===== src/rtl/alu_share_arbiter.sv =====
// Two-requester arbiter in front of one shared 16-bit ALU (IDLE/EXEC/DONE).
// ALU_ARB_RR_EN selects round-robin tie-break; otherwise req0 has fixed priority.
module alu_share_arbiter #(
  parameter int DW  = 16,
  parameter int OPW = 3
) (
  input  logic           clk,
  input  logic           rst_n,
  input  logic           req0,
  input  logic [OPW-1:0] op0,
  input  logic [DW-1:0]  a0,
  input  logic [DW-1:0]  b0,
  input  logic           req1,
  input  logic [OPW-1:0] op1,
  input  logic [DW-1:0]  a1,
  input  logic [DW-1:0]  b1,
  output logic           gnt0,
  output logic           gnt1,
  output logic           done0,
  output logic           done1,
  output logic [DW-1:0]  result,
  output logic           zero,
  output logic           busy,
  output logic [OPW-1:0] alu_op,
  output logic [DW-1:0]  alu_a,
  output logic [DW-1:0]  alu_b,
  input  logic [DW-1:0]  alu_result,
  input  logic           alu_zero
);

  typedef enum logic [1:0] {
    IDLE,
    EXEC,
    DONE
  } state_t;

  state_t state, state_nx;
  logic   last_win;
  logic   winner;
  logic   pick;
  logic   take;

  always_comb begin
    pick = 1'b0;
`ifdef ALU_ARB_RR_EN
    if (req0 && req1) pick = ~last_win;
    else              pick = req1;
`else
    // last_win never decides here: with req0 low, take implies req1
    pick = ~req0 & (req1 | last_win);
`endif
  end

  always_ff @(posedge clk or negedge rst_n) begin
    if (!rst_n) state <= IDLE;
    else        state <= state_nx;
  end

  always_comb begin
    state_nx = state;
    take     = 1'b0;
    unique case (state)
      IDLE: begin
        if (req0 || req1) begin
          take     = 1'b1;
          state_nx = EXEC;
        end
      end
      EXEC:    state_nx = DONE;
      DONE:    state_nx = IDLE;
      default: state_nx = IDLE;
    endcase
  end

  always_ff @(posedge clk or negedge rst_n) begin
    if (!rst_n) begin
      winner   <= 1'b0;
      last_win <= 1'b1;
      alu_op   <= '0;
      alu_a    <= '0;
      alu_b    <= '0;
      result   <= '0;
      zero     <= 1'b0;
    end else begin
      if (take) begin
        winner   <= pick;
        last_win <= pick;
        alu_op   <= pick ? op1 : op0;
        alu_a    <= pick ? a1  : a0;
        alu_b    <= pick ? b1  : b0;
      end
      if (state == EXEC) begin
        result <= alu_result;
        zero   <= alu_zero;
      end
    end
  end

  assign gnt0  = (state == EXEC) && !winner;
  assign gnt1  = (state == EXEC) &&  winner;
  assign done0 = (state == DONE) && !winner;
  assign done1 = (state == DONE) &&  winner;
  assign busy  = (state != IDLE);

endmodule


===== config.mk =====
export PLATFORM = asap7
export DESIGN_NAME = alu_share_arbiter
export DESIGN_NICKNAME = d
export VERILOG_FILES = /design/src/rtl/alu_share_arbiter.sv
export SDC_FILE = /design/constraint.sdc
export NUM_CORES = 1
export LEC_CHECK = 0
export BUFFER_PORTS_ARGS = -buffer_cell BUFx2_ASAP7_75t_R
export CAP_MARGIN = 20
export CORE_AREA = 1 1 10.3 10.5
export CORNER = BC
export DETAILED_ROUTE_END_ITERATION = 8
export DIE_AREA = 0 0 11.3 11.5
export GPL_ROUTABILITY_DRIVEN = 0
export HOLD_SLACK_MARGIN = 6.0
export MAX_ROUTING_LAYER = M5
export PLACE_DENSITY_LB_ADDON = 0.08
export SLEW_MARGIN = 20
export SYNTH_ARGS = -nofsm -noshare
export SYNTH_HDL_FRONTEND = slang
export SYNTH_SLANG_ARGS = --single-unit
export TNS_END_PERCENT = 1

===== constraint.sdc =====
# times in ps, capacitances in fF
create_clock -name clk -period 184 [get_ports clk]
set_clock_uncertainty 5 [all_clocks]
set_input_delay 0 -clock clk [delete_from_list [all_inputs] [get_ports clk]]
set_output_delay 0 -clock clk [all_outputs]
set_load 2 [all_outputs]

# Word level (Yosys, flattened, before mapping)
# Cells that the tools add are included.
# op_classes
n_addsub,0
multipliers,0
n_div,0
order_cmp,0
eq_ne,3
shift,0
muxes,7
bitwise,3
reduce_logical,8
# op_table
operator,n
16-bit two-way mux,2
1-bit logical AND,4
2-bit one-hot mux with 2 select lines,1
3-bit two-way mux,1
2-bit by 1-bit equality test with 1-bit output (second input constant),1
2-bit equality test (second input constant),1
2-bit logical NOT,1
1-bit two-way mux,2
2-bit two-way mux,1
2-bit != test (second input constant),1
2-bit nonzero test,1
1-bit bitwise AND,1
1-bit logical NOT,1
1-bit logical OR,1
1-bit inverter,1
1-bit bitwise OR,1
# totals
register_bits,56
latch_bits,0
ramBits,0
mem_bits_ro,0
input_bits,91
word_cells,29
mem_count,0

# Longest topological paths before layout
# Gate-level depths: netlist of run 1.
# depth
ltp_word,3
depth_mapped,6

# Worst setup path after synthesis of run 1
# No wires, ideal clock.
# synth_timing
kind,register to register
start,register state[1]
end,register alu_a[0]
arrival_time_ps,146.4
slack_ps,18.0
stages_incl_launch_ff,7
period_less_slack_ps,166.0
path_cell_list,DFFASRHQNx1 AND2x2 OAI21x1 INVx2 BUFx6f BUFx4f OA22x2
# synth_between
elab_chain_cells,2
# synth_lines
item,line_no,rtl
"start, declared",37,"state_t state, state_nx;"
"start signal, assigned",56,else state <= state_nx;
2-bit logical NOT,62,unique case (state)
1-bit two-way mux,62,
"end signal, assigned",89,alu_a <= pick ? a1 : a0;
"end, declared",25,"output logic [DW-1:0] alu_a,"
# Every way passes these cells.
# A chain may end at the register's enable or synchronous reset.

# Final worst setup path of run 1
# layout_timing
start,register state[0]
end,register alu_a[15]
# Same word-level chain as after synthesis.

==> results.cfg, run 1 <==
[logic_synthesis]
synth_cell_types = 16
netlist_instances = 282
yosysWarnings = 1
ys_seq_elements = 56
seq_area_frac_synth_pct = 52.3
syn_avg_cell_area_um2 = 0.144
syn-cell-area_um2 = 40.6

[min_path]
min_path_type = in2reg

[detailed_routing]
route.vias.total = 4517
drc_errors = 0
drt-vias-per-instance = 5.64
avgRoutedWirePerCell_um = 1.67
wl_um = 1340
antenna_left = 0
drt_iter0_drc = 63
firstDrtPassIters = 4

[timing]
finalCritPeriodShare_pct = 99.8
fmax_mhz = 5450
relSlewSlack_pct = 80.1
min_period_ps = 184
fin_tns_setup_ps = 0
hold_ws_ps = -22.9
max_slew.worst_pin.slew_ps = 63.8
fin_ws_ps = 0.381
setup_violations = 0
finalHoldViolCount = 22
slew_violations = 0

[critical_path]
crit_required_ps = 209
end_kind = flop
reg2reg_slack_ps = 0.4
worstPathMaxFanout = 35
critPathKind = reg2reg
crit_arrival_ps = 209
cp-start-kind = flop

[cells_and_area]
multiInputGateArea_um2 = 15.4
finalNonFillerCells = 801
drive_gt1_share_pct = 66.2
ff_latch_area_um2 = 21.2
num_antenna_cells = 0
nNetsFinal = 823
syn_to_final_growth_pct = 83.1
fill_cells = 325

[grt]
grt_pass1_vias = 3845
grt_pass1_wl_um = 1750
grt_use_total_pct = 13.5
grt_max_degree = 36
overflow = 0

[power]
ir_drop_uv = 12900
p_leak_nw = 36.4
powerDensity_nw_per_um2 = 39400
power_mw = 2.93

[die]
die_area_um2 = 130
core_um2 = 84.8
initial_utilization_pct = 47.9
die_w_um = 11.3
row_count = 34
ios = 148
die_h_um = 11.5

[cts]
clock_latency_ps = 45
cts_made_buffers = 5
clock-root-buffer = BUFx2
h-tree-depth = 2
path_clk_slew_ps = 40
clock_path_buffers = 2
cts.sinks = 56
cts_tree = built
post-cts-setup-buffers = 0

[place]
dpl_worst_slack_ps = 12.9
dp.cells = 546
io_buffers = 147
hpwl_um = 727

[run_status]
violations = negative hold slack
outcome = complete, but fails checks

[flow_run]
drv_cap = 0
critical path, cell delays in order (launching register included):
cell and delay, ps:
DFFASRHQNx1 55, AND2x2 22, OAI21x1 7, BUFx4 34
AO21x1 19, OA22x2 16
per-stage QoR:
step | cell area [µm²] | utilization [%]
5_1_grt | 74.4 | 87.7
3_5_place_dp | 55.4 | 65.4
3_3_place_gp | 55.4 | 65.4
6_report | 74.4 | 87.7
4_1_cts | 64.6 | 76.2
2_1_floorplan | 43.0 | -
Yosys cell counts:
library cell	instances	area, µm²
BUFx2	9	0.656
AND2x2	37	3.24
INVx1	57	2.49
AND3x1	4	0.350
BUFx4f	1	0.117
TIEHIx1	1	0.0437
OR3x1	1	0.0875
DFFASRHQNx1	56	21.2
BUFx6f	2	0.292
OAI21x1	3	0.350
OA22x2	35	5.10
AOI21x1	1	0.117
AO21x1	53	4.64
INVx2	1	0.0583
NOR2x1	17	1.49
BUFx3	4	0.350
per-layer routing:
layer  vias up  wire length [µm]  global-route usage [%]  part of all wire [%]
M1        1746                 -                       -                     -
M2        2310               414                    21.9                    31
M3         373               710                    21.1                    53
M4          88               132                    3.47                   9.9
M5           0                77                    4.24                   5.8
M6           0                 0                       -                     0
M7           -                 0                       -                     0
cell type report:
type / count / area share [%]
timing repair buffer: 404 / 40.1
sequential: 56 / 28.5
multi-input combinational: 151 / 20.7
inverter: 58 / 3.43
tie: 56 / 3.29
tap: 68 / 2.67
clock buffer: 7 / 1.12
clock inverter: 1 / 0.137
repair_timing:
item,in CTS,in global routing
resized for setup,0,1
hold buffers,113,134
endpoints found under the setup margin,0,3
hold endpoints to repair,111,52
registers in the layout, indices dropped and copies added, names as in the netlist:
register and count:
zero 1, result 16, last_win 1, state 2, alu_op 3, alu_b 16
alu_a 16, winner 1
worst paths after layout:
path                       startpoint   endpoint  cells after the start
min in group asynchronous       rst_n  result[8]                      7
min                             a1[2]   alu_a[2]                      3
max reg2reg                  state[0]  alu_a[15]                      5
max in group asynchronous       rst_n  alu_b[15]                      8
min reg2reg                  last_win   last_win                      1
max                          state[0]  alu_a[15]                      5
placed cells by master (no fill, tap or decap), types with 2 or more instances in the layout:
| cell | instances |
|---|---|
| BUFx3 | 5 |
| INVx1 | 57 |
| OA22x2 | 35 |
| AND2x2 | 37 |
| TIEHIx1 | 56 |
| BUFx2 | 399 |
| NOR2x1 | 17 |
| BUFx6f | 4 |
| OAI21x1 | 3 |
| AND3x1 | 4 |
| BUFx12 | 2 |
| DFFASRHQNx1 | 56 |
| AO21x1 | 53 |
power breakdown:
group / total (mW) / switching (mW) / internal, mW
combinational: 1.73 / 0.799 / 0.928
clock: 0.270 / 0.152 / 0.118
sequential: 0.937 / 0.118 / 0.819
cells by family (layout without fill, tap and decap cells):
family | Yosys count | in the layout | share of synthesized area [%]
buffers and inverters | 74 | 470 | 9.77
other | 1 | 56 | 0.108
AOI/OAI and AO/OA | 92 | 92 | 25.1
and+or+nand+nor | 59 | 59 | 12.7
DFF | 56 | 56 | 52.3
Note: power is estimated with default switching activity, not from simulation.
==> inputs of run 2 (changes only) <==
--- a/config.mk
+++ b/config.mk
@@ -7,11 +7,10 @@
 export LEC_CHECK = 0
 export BUFFER_PORTS_ARGS = -buffer_cell BUFx2_ASAP7_75t_R
 export CAP_MARGIN = 20
-export CORE_AREA = 1 1 10.3 10.5
+export CORE_AREA = 1 1 9.5 11.4
 export CORNER = BC
 export DETAILED_ROUTE_END_ITERATION = 8
-export DIE_AREA = 0 0 11.3 11.5
-export GPL_ROUTABILITY_DRIVEN = 0
+export DIE_AREA = 0 0 10.5 12.4
 export HOLD_SLACK_MARGIN = 6.0
 export MAX_ROUTING_LAYER = M5
 export PLACE_DENSITY_LB_ADDON = 0.08
==> run 2 against run 1 <==
The flow finishes with violations (negative hold slack, negative setup slack). Non-clock buffer count rose by 1. Register-to-register slack got worse by 6 ps. Critical path depth rose by 1. Worst hold slack got worse by 0.50 ps. Die area rose by 0.19%. Routed wire length rose by 0.30%. Worst setup slack got worse by 6.2 ps. Final cell count rose by 1.1%. Highest routed layer unchanged. Via count rose by 0.66%. Critical path type unchanged. First-iteration DRC count rose by 25%.
==> results.cfg, run 2 (synthesis gave the netlist of run 1 again) <==
[run_status]
outcome = complete, but fails checks
violations = negative hold slack, negative setup slack

[cts]
h-tree-depth = 2
hold_buffers = 113
clock_path_buffers = 2
clock-root-buffer = BUFx2
post-cts-setup-buffers = 0
cts_made_buffers = 5
cts_resized = 0
clock_latency_ps = 44
cts_tree = built
path_clk_slew_ps = 36
cts.sinks = 56

[detailed_routing]
antenna_left = 0
firstDrtPassIters = 3
drt-vias-per-instance = 5.61
drc_errors = 0
wl_um = 1340
drt_iter0_drc = 79
wl_m3_um = 707
m4_wirelength_um = 144
avgRoutedWirePerCell_um = 1.65
m2_length_um = 394
route.vias.total = 4547

[timing]
finalHoldViolCount = 10
max_slew.worst_pin.slew_ps = 73.9
setup_violations = 4
hold_ws_ps = -23.4
fmax_mhz = 5270
finalCritPeriodShare_pct = 103
fin_ws_ps = -5.83
relSlewSlack_pct = 76.9
min_period_ps = 190
slew_violations = 0

[grt]
grt_use_total_pct = 13.3
grt_max_degree = 36
overflow = 0
grt_pass1_vias = 3959
grt_pass1_wl_um = 1720

[min_path]
min_path_type = in2reg
whs_path_depth = 3

[place]
dp.cells = 553
hpwl_um = 717
dpl_worst_slack_ps = 23.4
io_buffers = 147
place.gp.congestion = 0.587
dpl-instance-area_um2 = 55.7

[critical_path]
critPathKind = reg2reg
reg2reg_depth = 6
end_kind = flop
worstPathMaxFanout = 35
crit_arrival_ps = 217
cp-start-kind = flop
crit_required_ps = 211

[die]
core_um2 = 86.4
die_w_um = 10.5
ios = 148
die_h_um = 12.4
die_area_um2 = 130
initial_utilization_pct = 47.0
row_count = 38

[cells_and_area]
syn_to_final_growth_pct = 84.3
final_common_cell = BUFx2
fin_area_um2 = 74.8
drive_gt1_share_pct = 66.2
nNetsFinal = 824
reg.largest.list = alu_a x16, alu_b x16, result x16
num_antenna_cells = 0
final_cell_mix = BUFx2, INVx1, DFFASRHQNx1, TIEHIx1, AO21x1
finalNonFillerCells = 810

[power]
ir_drop_uv = 10500
p_leak_nw = 36.6
powerDensity_nw_per_um2 = 39700

[flow_run]
drv_cap = 0
-- run 2: cell count changes in the layout (fill, tap and decap cells not counted) --
cell | before | now
BUFx4 | 1 | 0
BUFx2 | 399 | 401
BUFx3 | 5 | 3
BUFx8 | 0 | 1
INVx5 | 1 | 0
BUFx6f | 4 | 6
-- run 2: path summary, 6_finish.rpt --
check,startpoint,endpoint,slack [ps]
max,state[1],alu_a[15],-6
min,a1[11],alu_a[11],-23
max reg2reg,state[1],alu_a[15],-6
min reg2reg,last_win,last_win,38
max in group asynchronous,rst_n,last_win,108
min in group asynchronous,rst_n,result[3],17
-- run 2: critical path: stages, from the launching register on --
cell,delay (ps)
DFFASRHQNx1,57
AND2x2,24
OAI21x1,8
BUFx6f,21
AO21x1,18
BUFx2,13
OA22x2,15
-- run 2: where the power goes --
group          internal (mW)  switching, mW
logic                  0.940          0.804
clock network          0.136          0.146
registers              0.819          0.123
total                   1.90           1.07
-- run 2: metrics by stage --
step           setup TNS [ps]  total power [mW]  util [%]
2_1_floorplan               0              2.00         -
3_3_place_gp                0              2.38      64.4
3_5_place_dp                0              2.40      64.4
4_1_cts                     0              2.83      75.1
5_1_grt                 -21.9              3.05      86.6
6_report                -20.3              2.97      86.6
-- run 2: cell type report --
class                   count  area (µm²)
repair buffers            405        30.0
flip-flops and latches     56        21.2
multi-input cells         151        15.4
fillers                   333        11.6
inverters                  58        2.55
tie cells                  56        2.45
well taps                  76        2.22
clock buffers               8        1.01
-- run 2: routing by layer --
metal	vias to the layer above	part of all wire (%)	GRT usage, %
M1	1748	-	-
M6	0	0	-
M5	0	6.9	4.81
M3	384	53	21.4
M7	-	0	-
M4	106	11	4.04
M2	2309	29	19.7
